### src/rtl/spi_cmd_parser.sv
// Decodes the SPI receive byte stream into frame-buffer writes, channel-count updates and refresh strobes.
// All outputs are registered and appear one cycle after the byte that causes them. A CS deselect returns the parser to IDLE.
module spi_cmd_parser #(
   parameter int RAM_DEPTH  = 1024,
   parameter int ADDR_WIDTH = 10
) (
   input  logic                  clk_in,
   input  logic                  rst_in,
   input  logic                  spi_cs_in,
   input  logic                  byte_rdy_in,
   input  logic [7:0]            byte_data_in,
   output logic                  ram_wr_en_out,
   output logic [ADDR_WIDTH-1:0] ram_wr_addr_out,
   output logic [7:0]            ram_wr_data_out,
   output logic [7:0]            chan_cnt_out,
   output logic                  flush_out,
   output logic                  ovf_out
);

   typedef enum logic [2:0] {
      S_IDLE, S_CHAN, S_ADDR_H, S_ADDR_L, S_DATA, S_DROP
   } state_t;

   localparam logic [7:0]  CMD_SET_CHAN = 8'h2A;
   localparam logic [7:0]  CMD_WR_PIXEL = 8'h3C;
   localparam logic [7:0]  CMD_FLUSH    = 8'h5A;
   localparam logic [16:0] DEPTH_LIM    = 17'(RAM_DEPTH);

   state_t                state_q, state_d;
   logic [15:0]           addr_q, addr_d;
   logic [7:0]            addr_hi_q, addr_hi_d;
   logic                  wr_en_q, wr_en_d;
   logic [ADDR_WIDTH-1:0] wr_addr_q, wr_addr_d;
   logic [7:0]            wr_data_q, wr_data_d;
   logic [7:0]            chan_q, chan_d;
   logic                  flush_q, flush_d;
   logic                  ovf_q, ovf_d;
   logic                  in_range;

   // Widened compare so RAM_DEPTH up to 65536 is handled without truncation.
   assign in_range = ({1'b0, addr_q} < DEPTH_LIM);

   always_comb begin
      state_d   = state_q;
      addr_d    = addr_q;
      addr_hi_d = addr_hi_q;
      wr_en_d   = 1'b0;
      wr_addr_d = wr_addr_q;
      wr_data_d = wr_data_q;
      chan_d    = chan_q;
      flush_d   = 1'b0;
      ovf_d     = 1'b0;

      if (byte_rdy_in) begin
         case (state_q)
            S_IDLE: begin
               case (byte_data_in)
                  CMD_SET_CHAN: state_d = S_CHAN;
                  CMD_WR_PIXEL: state_d = S_ADDR_H;
                  CMD_FLUSH: begin
                     flush_d = 1'b1;
                     state_d = S_DROP;
                  end
                  default:      state_d = S_DROP;
               endcase
            end
            S_CHAN: begin
               chan_d  = byte_data_in;
               state_d = S_DROP;
            end
            S_ADDR_H: begin
               addr_hi_d = byte_data_in;
               state_d   = S_ADDR_L;
            end
            S_ADDR_L: begin
               addr_d  = {addr_hi_q, byte_data_in};
               state_d = S_DATA;
            end
            S_DATA: begin
               if (in_range) begin
                  wr_en_d   = 1'b1;
                  wr_addr_d = addr_q[ADDR_WIDTH-1:0];
                  wr_data_d = byte_data_in;
                  if (addr_q != 16'hFFFF) begin
                     addr_d = addr_q + 16'd1;
                  end
               end else begin
                  ovf_d = 1'b1;
               end
            end
            default: state_d = S_DROP;
         endcase
      end

      // Deselect ends the frame after the coincident byte (if any) has been acted on.
      if (!spi_cs_in) begin
         state_d = S_IDLE;
      end
   end

   always_ff @(posedge clk_in) begin
      if (rst_in) begin
         state_q   <= S_IDLE;
         addr_q    <= '0;
         addr_hi_q <= '0;
         wr_en_q   <= 1'b0;
         wr_addr_q <= '0;
         wr_data_q <= '0;
         chan_q    <= '0;
         flush_q   <= 1'b0;
         ovf_q     <= 1'b0;
      end else begin
         state_q   <= state_d;
         addr_q    <= addr_d;
         addr_hi_q <= addr_hi_d;
         wr_en_q   <= wr_en_d;
         wr_addr_q <= wr_addr_d;
         wr_data_q <= wr_data_d;
         chan_q    <= chan_d;
         flush_q   <= flush_d;
         ovf_q     <= ovf_d;
      end
   end

   assign ram_wr_en_out   = wr_en_q;
   assign ram_wr_addr_out = wr_addr_q;
   assign ram_wr_data_out = wr_data_q;
   assign chan_cnt_out    = chan_q;
   assign flush_out       = flush_q;
   assign ovf_out         = ovf_q;

endmodule

### config.mk
export PLATFORM = asap7
export DESIGN_NAME = spi_cmd_parser
export DESIGN_NICKNAME = d
export VERILOG_FILES = /design/src/rtl/spi_cmd_parser.sv
export SDC_FILE = /design/constraint.sdc
export NUM_CORES = 1
export LEC_CHECK = 0
export BUFFER_PORTS_ARGS = -buffer_cell BUFx2_ASAP7_75t_R
export CORE_MARGIN = 3
export CORE_UTILIZATION = 45
export CORNER = TC
export CTS_CLUSTER_SIZE = 12
export DETAILED_ROUTE_END_ITERATION = 10
export GPL_TIMING_DRIVEN = 0
export PLACE_DENSITY = 0.69
export SLEW_MARGIN = 20
export SYNTH_ARGS = -nofsm -noshare
export SYNTH_HDL_FRONTEND = slang
export SYNTH_SLANG_ARGS = --single-unit
### constraint.sdc
# times in ps, capacitances in fF
create_clock -name clk_in -period 340 [get_ports clk_in]
set_input_delay 17 -clock clk_in [delete_from_list [all_inputs] [get_ports clk_in]]
set_output_delay 17 -clock clk_in [all_outputs]
set_load 2 [all_outputs]
==> results of run 1 <==
cell usage after synthesis (all sizes together) (7+ instances only):
master,count
DFFHQN,56
AO32,10
OAI21,8
NOR2,11
NAND2,31
OR3,19
OA21,7
BUF,24
OR4,15
OA211,38
AO21,15
INV,49
AND3,10
where the power goes:
part | internal [W] | switching, W | total (W)
combinational | 0.0000218 | 0.0000270 | 0.0000489
clock | 0.0000153 | 0.0000557 | 0.0000710
sequential | 0.000201 | 0.00000327 | 0.000204
total | 0.000238 | 0.0000860 | 0.000324
layer usage:
metal / track usage (%) / up-vias / part of all wire, %
M1: - / 1224 / -
M2: 10.09 / 1687 / 36
M3: 9.625 / 190 / 49
M4: 1.917 / 33 / 12
M5: 1.281 / 0 / 3.6
M6: 0 / 0 / 0
M7: 0 / - / 0
worst min-delay path, cell delays in order:
cell and delay, ps:
BUFx2 15, BUFx2 22, OA211x2 32
how the worst max path moves through the flow:
stage / startpoint / endpoint / slack [ps] / cells past startpoint
after floorplan: addr_q[1]$_SDFFE_PP0P_ / addr_q[15]$_SDFFE_PP0P_ / 65 / 5
final: addr_q[1]$_SDFFE_PP0P_ / addr_q[15]$_SDFFE_PP0P_ / 42 / 5
after detailed placement: addr_q[1]$_SDFFE_PP0P_ / addr_q[15]$_SDFFE_PP0P_ / 50 / 5
after global routing: addr_q[1]$_SDFFE_PP0P_ / addr_q[15]$_SDFFE_PP0P_ / 39 / 5
after CTS: addr_q[1]$_SDFFE_PP0P_ / addr_q[15]$_SDFFE_PP0P_ / 46 / 5
after global placement: addr_q[1]$_SDFFE_PP0P_ / addr_q[15]$_SDFFE_PP0P_ / 49 / 5
through the flow:
stage,power [W],instances,worst slack [ps],utilization (%),hold WS (ps)
after floorplan,0.0002462,317,64.74,-,27.47
after global placement,0.0002593,421,48.62,53.30,49.32
after detailed placement,0.0002596,421,50.13,53.30,49.56
after CTS,0.0003254,441,46.43,55.05,6.469
after global routing,0.0003329,441,38.58,55.05,3.299
final,0.0003238,441,42.20,55.05,7.485
cell families (layout without fill, tap and decap cells):
group                  after synthesis  count (layout)  synth area share [%]
AOI/OAI and AO/OA                   87              87                 24.99
buffers and inverters               73             131                 10.33
DFF                                 56              56                 41.16
and+or+nand+nor                    101             101                 23.52
state kept, by name (all words and copies together) (netlist names):
| signal | count |
|---|---|
| addr_hi_q | 8 |
| chan_cnt_out | 8 |
| ram_wr_en_out | 1 |
| ovf_out | 1 |
| ram_wr_data_out | 8 |
| ram_wr_addr_out | 10 |
| state_q | 3 |
| addr_q | 16 |
| flush_out | 1 |
cell usage in the layout, fill, tap and decap left out:
master,Yosys,final
DFFHQNx1,56,56
AND2x2,5,5
OR5x1,2,2
OR3x1,19,19
NAND2x1,31,31
INVx1,47,47
AOI221x1,1,1
OA21x2,7,7
AO22x1,2,2
OR2x2,1,1
BUFx6f,1,1
OR4x1,15,15
AND4x1,5,5
AOI211x1,1,1
NOR2x1,11,11
AO32x1,7,7
BUFx3,7,7
AOI21x1,2,2
OAI21x1,8,8
AO32x2,3,3
NOR3x1,1,1
OAI22x1,3,3
AO21x1,15,15
NAND3x1,1,1
OA211x2,38,38
BUFx2,16,74
INVx2,2,2
AND3x1,10,10
layout make-up:
cell class	instances	area (um^2)
tap	66	1.925
buffer	24	1.925
timing repair buffer	53	3.864
fill	445	37.41
multi-input combinational	188	19.25
sequential	56	16.33
clock buffer	5	0.3645
inverter	49	2.172
==> results.sh, run 1 <==
export IMPL_status="finished clean"
export IMPL_cts_clk_slew_worst_paths_ps=46
export IMPL_die_area_um2=236.8
export IMPL_synth_top_cell_area_share_pct=41.16
export IMPL_fmax_mhz=3358
export IMPL_crit_slowest_cell="DFFHQNx1"
export IMPL_syn_nets=329
export IMPL_critPathTopFamily="simple AND/OR/NAND/NOR gates"
export IMPL_yosysSeqAreaShare_pct=41.16
export IMPL_h_tree_depth=2
export IMPL_synth_top_area_cell="DFFHQNx1"
export IMPL_r2r_end="addr_q[15]$_SDFFE_PP0P_"
export IMPL_post_cts_repair_setup_buffers=0
export IMPL_worst_path_max_fanout=6
export IMPL_drt_vias_per_instance=7.107
export IMPL_slowest_delay_ps=79
export IMPL_finalNetCount=389
export IMPL_start_util_pct=47.66
export IMPL_required_ps=387
export IMPL_clock_sinks=56
export IMPL_synth_seq_cells=56
export IMPL_min_to="chan_cnt_out[4]$_SDFFE_PP0P_"
export IMPL_antennaDiodeCount=0
export IMPL_rows=33
export IMPL_drt_wl_total_um=921
export IMPL_fin_crit_sh_pct=87.59
export IMPL_worst_r2r_setup_slack_ps=42
export IMPL_ctsHoldBuffers=15
export IMPL_worst_path_most_repeated_cell="OR4x1"
export IMPL_drv_slew=0
export IMPL_grtUsageTotal_pct=4.740
export IMPL_slew_headroom_pct=78.25
export IMPL_avgSynthCellArea_um2=0.1251
export IMPL_die_x_um=15.39
export IMPL_max_vdd_ir_drop_v=0.002438
export IMPL_drive_gt1_share_pct=36.80
export IMPL_ant_nets=0
export IMPL_tightest_slew_ps=69.62
export IMPL_synthesis_area_um2=39.67
export IMPL_r2r_start="addr_q[1]$_SDFFE_PP0P_"
export IMPL_drc=0
export IMPL_synthFlopType="DFFHQNx1"
export IMPL_rsz0062_at_grt="false"
export IMPL_hp_class="input pin to flip-flop"
export IMPL_clockBufferDepth=2
export IMPL_gp_congestion=0.5688
export IMPL_drt_pass1_iterations=4
export IMPL_portBuffers=38
export IMPL_r2r_cells=5
export IMPL_grt_pass1_wl_mm=1.427
export IMPL_max_cap_violations=0
export IMPL_stdcell_area_um2=45.82
export IMPL_clk_insertion_delay_late_ps=58
export IMPL_core_um2=83.24
export IMPL_grt_start_max_net_pins=15
export IMPL_numCtsBuffers=5
export IMPL_hp_start="byte_data_in[4]"
export IMPL_num_vias=3134
export IMPL_dp_hpwl_um=691.7
export IMPL_netlist_top_cells_area="DFFHQNx1, OA211x2, NAND2x1, INVx1, OR3x1"
export IMPL_end_kind="flip-flop"
export IMPL_setup_violations=0
export IMPL_async_reset_ff_share_pct=0
export IMPL_ios=41
export IMPL_drt_wirelength_per_cell_um=2.088
export IMPL_syn_inst=317
export IMPL_cts_tree="done"
export IMPL_m3_wirelength_um=448
export IMPL_whs_path_depth=3
export IMPL_startpoint_type="flip-flop"
export IMPL_drt_m2_wl_um=327
export IMPL_hold_viol_final=0
export IMPL_cts_root_buffer="BUFx2"
export IMPL_grt_overflow_total=0
export IMPL_drt_initial_drc_count=68
export IMPL_cts_resized_gates=0
export IMPL_critical_path_buf_inv_count=0
export IMPL_leakagePower_nw=42.93
export IMPL_totalNegativeSetupSlack_ps=0
export IMPL_dieHeight_um=15.39
export IMPL_path_cells="OR4x1, OR4x1, OR4x1, OAI22x1, AO32x2"
export IMPL_ys_warn_count=1
export IMPL_final_min_clock_period_ps=297.8
export IMPL_yosysUniqueCellTypes=28
export IMPL_wl_m4_um=111
export IMPL_skew_ps=6.418
export IMPL_place_area_um2=44.37
export IMPL_power_density_nw_per_um2=7065
export IMPL_critPathKind="flip-flop to flip-flop"
export IMPL_arrival_ps=345
export IMPL_area_growth_pct=15.51
export IMPL_grt_pass1_vias=2874
No activity file was read; power rests on OpenSTA's default activity.
==> inputs of run 2 (changes only) <==
--- a/config.mk
+++ b/config.mk
@@ -6,13 +6,15 @@
 export NUM_CORES = 1
 export LEC_CHECK = 0
 export BUFFER_PORTS_ARGS = -buffer_cell BUFx2_ASAP7_75t_R
+export CELL_PAD_IN_SITES_DETAIL_PLACEMENT = 0
+export CELL_PAD_IN_SITES_GLOBAL_PLACEMENT = 1
 export CORE_MARGIN = 3
 export CORE_UTILIZATION = 45
 export CORNER = TC
 export CTS_CLUSTER_SIZE = 12
 export DETAILED_ROUTE_END_ITERATION = 10
 export GPL_TIMING_DRIVEN = 0
-export PLACE_DENSITY = 0.69
+export PLACE_DENSITY = 0.84
 export SLEW_MARGIN = 20
 export SYNTH_ARGS = -nofsm -noshare
 export SYNTH_HDL_FRONTEND = slang
==> run 2 against run 1 <==
  * Global-route usage increased by 0.098 points
  * Clock-buffer cell count increased by 3
  * Critical path depth unchanged
  * Sequential power about the same
  * Non-clock buffer count unchanged
  * Combinational power about the same
  * Sequential cell count unchanged
  * Via count decreased by 2.1%
  * Clock skew increased by 2.2 ps
  * Core utilization increased by 1.2 points
  * Clock power increased by 100%
  * Die area unchanged
  * Critical path type unchanged
  * Critical endpoint unchanged
==> results.sh, run 2 (synthesis gave the netlist of run 1 again) <==
export IMPL_cts_resized_gates=0
export IMPL_grt_pass1_wl_mm=1.472
export IMPL_die_x_um=15.39
export IMPL_totalNegativeSetupSlack_ps=0
export IMPL_slew_headroom_pct=78.60
export IMPL_drive_gt1_share_pct=37.30
export IMPL_fmax_mhz=3328
export IMPL_wl_m4_um=89
export IMPL_clk_insertion_delay_late_ps=63
export IMPL_max_cap_violations=0
export IMPL_required_ps=388
export IMPL_portBuffers=38
export IMPL_leakagePower_nw=44.56
export IMPL_power_density_nw_per_um2=8424
export IMPL_stdcell_area_um2=46.82
export IMPL_worst_r2r_setup_slack_ps=39
export IMPL_worst_path_max_fanout=6
export IMPL_hold_viol_final=0
export IMPL_drv_slew=0
export IMPL_drt_pass1_iterations=2
export IMPL_dieHeight_um=15.39
export IMPL_startpoint_type="flip-flop"
export IMPL_num_vias=3067
export IMPL_post_cts_repair_setup_buffers=0
export IMPL_clockBufferDepth=2
export IMPL_max_vdd_ir_drop_v=0.003033
export IMPL_tightest_slew_ps=68.47
export IMPL_grt_pass1_vias=2856
export IMPL_gp_congestion=0.5578
export IMPL_finalNetCount=389
export IMPL_hp_class="input pin to flip-flop"
export IMPL_die_area_um2=236.8
export IMPL_cts_root_buffer="BUFx2"
export IMPL_grt_overflow_total=0
export IMPL_n_fill_cell=462
export IMPL_power_w=0.0003944
export IMPL_dp_hpwl_um=706.7
export IMPL_rows=33
export IMPL_drt_m2_wl_um=368
export IMPL_h_tree_depth=2
export IMPL_ant_nets=0
export IMPL_grt_start_max_net_pins=18
export IMPL_final_common_cell="BUFx2"
export IMPL_start_util_pct=47.66
export IMPL_largest_reg_flops=16
export IMPL_rsz0062_at_grt="false"
export IMPL_arrival_ps=349
export IMPL_clock_sinks=56
export IMPL_cts_tree="done"
export IMPL_setup_violations=0
export IMPL_cts_clk_slew_worst_paths_ps=51
export IMPL_fin_crit_sh_pct=88.39
export IMPL_grtUsageTotal_pct=4.838
export IMPL_place_area_um2=44.37
export IMPL_end_kind="flip-flop"
export IMPL_drt_wl_total_um=942
export IMPL_ios=41
export IMPL_drc=0
export IMPL_skew_ps=8.577
export IMPL_numCtsBuffers=5
export IMPL_whs_ps=5.064
export IMPL_ctsHoldBuffers=15
export IMPL_status="finished clean"
export IMPL_m3_wirelength_um=452
export IMPL_antennaDiodeCount=0
export IMPL_drt_initial_drc_count=40
export IMPL_core_um2=83.24
export IMPL_drt_wirelength_per_cell_um=2.122
export IMPL_critPathKind="flip-flop to flip-flop"
export IMPL_regMostFlops="addr_q"
export IMPL_drt_vias_per_instance=6.908
export IMPL_final_util_pct=56.24
export IMPL_area_growth_pct=18.01
export IMPL_final_cell_mix="BUFx2, DFFHQNx1, INVx1, OA211x2, NAND2x1"
export IMPL_final_min_clock_period_ps=300.5
[run 2: path summary, 6_finish.rpt]
| path | start | to | depth (start not counted) |
|---|---|---|---|
| worst max-delay path | addr_q[1]$_SDFFE_PP0P_ | addr_q[15]$_SDFFE_PP0P_ | 5 |
| worst min register to register | addr_q[10]$_SDFFE_PP0P_ | addr_q[10]$_SDFFE_PP0P_ | 1 |
| worst max register to register | addr_q[1]$_SDFFE_PP0P_ | addr_q[15]$_SDFFE_PP0P_ | 5 |
| worst min-delay path | byte_data_in[4] | chan_cnt_out[4]$_SDFFE_PP0P_ | 3 |
[run 2: power by group]
group          leakage [nW]   total, W  switching [W]  internal (W)
clock                  1.91   0.000142      0.0000631     0.0000786
sequential             12.3   0.000204     0.00000330      0.000201
combinational          30.3  0.0000488      0.0000271     0.0000217
[run 2: metal layers]
metal,vias to the layer above,part of all wire [%],global-route usage (%)
M7,-,0,0
M1,1227,-,-
M6,0,0,0
M4,32,9.4,1.850
M2,1662,39,10.59
M3,146,48,9.689
M5,0,3.3,1.264
[run 2: worst max-delay path, cell delays in order (launching register included)]
cell      delay [ps]
DFFHQNx1          80
OR4x1             59
OR4x1             58
OR4x1             46
OAI22x1           15
AO32x2            29
[run 2: per-stage QoR]
step,instances,worst slack [ps]
6_report,444,39.48
4_1_cts,444,41.89
3_3_place_gp,421,47.79
2_1_floorplan,317,64.74
3_5_place_dp,421,49.03
5_1_grt,444,32.44
[run 2: area by class of cell]
type | count | area, um^2 | share of cell area, %
multi-input cells | 188 | 19.25 | 41.11
repair buffers | 53 | 3.864 | 8.253
plain buffers | 24 | 1.925 | 4.111
well taps | 66 | 1.925 | 4.111
flip-flops and latches | 56 | 16.33 | 34.88
clock buffers | 8 | 1.356 | 2.896
inverters | 49 | 2.172 | 4.640
==> inputs of run 3 (changes only) <==
--- a/config.mk
+++ b/config.mk
@@ -15,6 +15,7 @@
 export DETAILED_ROUTE_END_ITERATION = 10
 export GPL_TIMING_DRIVEN = 0
 export PLACE_DENSITY = 0.84
+export REMOVE_ABC_BUFFERS = 1
 export SLEW_MARGIN = 20
 export SYNTH_ARGS = -nofsm -noshare
 export SYNTH_HDL_FRONTEND = slang
==> run 3 against run 2 <==
  * Sequential cell count unchanged
  * Largest power group unchanged
  * Sequential power about the same
  * Critical endpoint unchanged
  * Clock-buffer cell count unchanged
  * Critical path depth unchanged
  * Global-route usage decreased by 0.50 points
  * Total power decreased by 10%
  * Via count decreased by 3.0%
  * Critical path type unchanged
  * Sequential share of layout area increased by 1.8 points
  * Clock skew decreased by 1.5 ps
==> results.sh, run 3 (synthesis gave the netlist of run 1 again) <==
export IMPL_status="finished clean"
export IMPL_die_area_um2=236.8
export IMPL_finalNetCount=366
export IMPL_hold_viol_final=0
export IMPL_regMostFlops="addr_q"
export IMPL_final_common_cell="BUFx2"
export IMPL_tightest_slew_ps=156.6
export IMPL_gp_congestion=0.5416
export IMPL_cts_clk_slew_worst_paths_ps=52
export IMPL_drt_wl_total_um=855
export IMPL_drive_gt1_share_pct=33.52
export IMPL_rsz0062_at_grt="false"
export IMPL_area_growth_pct=12.20
export IMPL_clk_insertion_delay_late_ps=61
export IMPL_dp_cells=399
export IMPL_grt_pass1_wl_mm=1.324
export IMPL_arrival_ps=362
export IMPL_drt_wirelength_per_cell_um=2.031
export IMPL_dieHeight_um=15.39
export IMPL_end_kind="flip-flop"
export IMPL_die_x_um=15.39
export IMPL_startpoint_type="flip-flop"
export IMPL_fin_ws_ps=29.30
export IMPL_grtUsageTotal_pct=4.342
export IMPL_hp_class="input pin to flip-flop"
export IMPL_fin_crit_sh_pct=91.38
export IMPL_grt_overflow_total=0
export IMPL_rows=33
export IMPL_numCtsBuffers=5
export IMPL_h_tree_depth=2
export IMPL_required_ps=391
export IMPL_place_ws_ps=32.52
export IMPL_setup_violations=0
export IMPL_final_util_pct=53.48
export IMPL_totalNegativeSetupSlack_ps=0
export IMPL_max_cap_violations=0
export IMPL_portBuffers=40
export IMPL_core_um2=83.24
export IMPL_power_density_nw_per_um2=7963
export IMPL_ios=41
export IMPL_antennaDiodeCount=0
export IMPL_cts_resized_gates=0
export IMPL_worst_path_max_fanout=12
export IMPL_cts_root_buffer="BUFx2"
export IMPL_slew_headroom_pct=51.06
export IMPL_clockBufferDepth=2
export IMPL_grt_start_max_net_pins=53
export IMPL_clock_sinks=56
export IMPL_grt_pass1_vias=2627
export IMPL_skew_ps=7.058
export IMPL_n_fill_cell=458
export IMPL_start_util_pct=47.66
export IMPL_ant_nets=0
export IMPL_largest_reg_flops=16
export IMPL_layout_cells_non_filler=421
export IMPL_drt_pass1_iterations=4
export IMPL_drt_vias_per_instance=7.067
export IMPL_fmax_mhz=3219
export IMPL_drc=0
export IMPL_leakagePower_nw=40.62
export IMPL_final_min_clock_period_ps=310.7
export IMPL_max_vdd_ir_drop_v=0.002240
export IMPL_final_cell_mix="BUFx2, DFFHQNx1, INVx1, OA211x2, NAND2x1"
export IMPL_num_vias=2975
export IMPL_critPathKind="flip-flop to flip-flop"
export IMPL_drt_initial_drc_count=63
export IMPL_drv_slew=0
export IMPL_dp_hpwl_um=598.7
export IMPL_cts_tree="done"
-- run 3: cell count changes in the layout (fill, tap and decap cells not counted), sizes merged --
| cell | before | now |
|---|---|---|
| BUF | 85 | 62 |
-- run 3: cell type report --
type	instances	area [um^2]	area share (%)
Multi-Input combinational cell	188	19.25	43.24
Sequential cell	56	16.33	36.69
Timing Repair Buffer	54	3.937	8.844
Inverter	49	2.187	4.913
Tap cell	66	1.925	4.324
Clock buffer	8	0.8894	1.998
-- run 3: power by group --
group | internal [W] | leakage (nW) | switching (W) | total (W)
logic | 0.0000190 | 27.2 | 0.0000247 | 0.0000437
registers | 0.000201 | 12.3 | 0.00000426 | 0.000205
clock network | 0.0000450 | 1.09 | 0.0000609 | 0.000106
total | 0.000265 | 40.6 | 0.0000899 | 0.000354
-- run 3: per-layer routing --
layer / share of wire, % / wire (um) / GRT usage [%] / vias to the layer above
M1: - / - / - / 1181
M2: 38 / 327 / 9.514 / 1584
M3: 48 / 413 / 8.614 / 180
M4: 10 / 88 / 1.732 / 30
M5: 2.8 / 24 / 1.145 / 0
M6: 0 / 0 / 0 / 0
M7: 0 / 0 / 0 / -
-- run 3: repair_timing --
item | CTS | global route
setup buffers | 0 | 0
setup endpoints to repair | 0 | 0
hold endpoints to repair | 31 | 0
hold buffers | 14 | 0
-- run 3: worst max-delay path, cell delays in order (launching register included) --
cell,delay [ps]
DFFHQNx1,87
NAND2x1,23
OR3x1,63
OAI21x1,57
AND2x2,40
AO32x2,30
-- run 3: through the flow --
| step | total power, W | hold slack (ps) | instance area, um^2 |
|---|---|---|---|
| floorplan | 0.0002414 | 11.71 | 37.75 |
| global placement | 0.0002554 | 50.44 | 42.59 |
| detailed placement | 0.0002556 | 51.04 | 42.60 |
| CTS | 0.0003563 | 3.049 | 44.51 |
| global route | 0.0003638 | 0.3382 | 44.51 |
| finish | 0.0003545 | 4.700 | 44.51 |
-- run 3: worst paths after layout --
path | startpoint | end | slack [ps] | depth (start not counted)
max | state_q[1]$_SDFFE_PP0P_ | addr_q[15]$_SDFFE_PP0P_ | 29 | 5
min | byte_data_in[2] | addr_hi_q[2]$_SDFFE_PP0P_ | 5 | 3
max reg2reg | state_q[1]$_SDFFE_PP0P_ | addr_q[15]$_SDFFE_PP0P_ | 29 | 5
min reg2reg | addr_hi_q[4]$_SDFFE_PP0P_ | addr_q[12]$_SDFFE_PP0P_ | 66 | 2
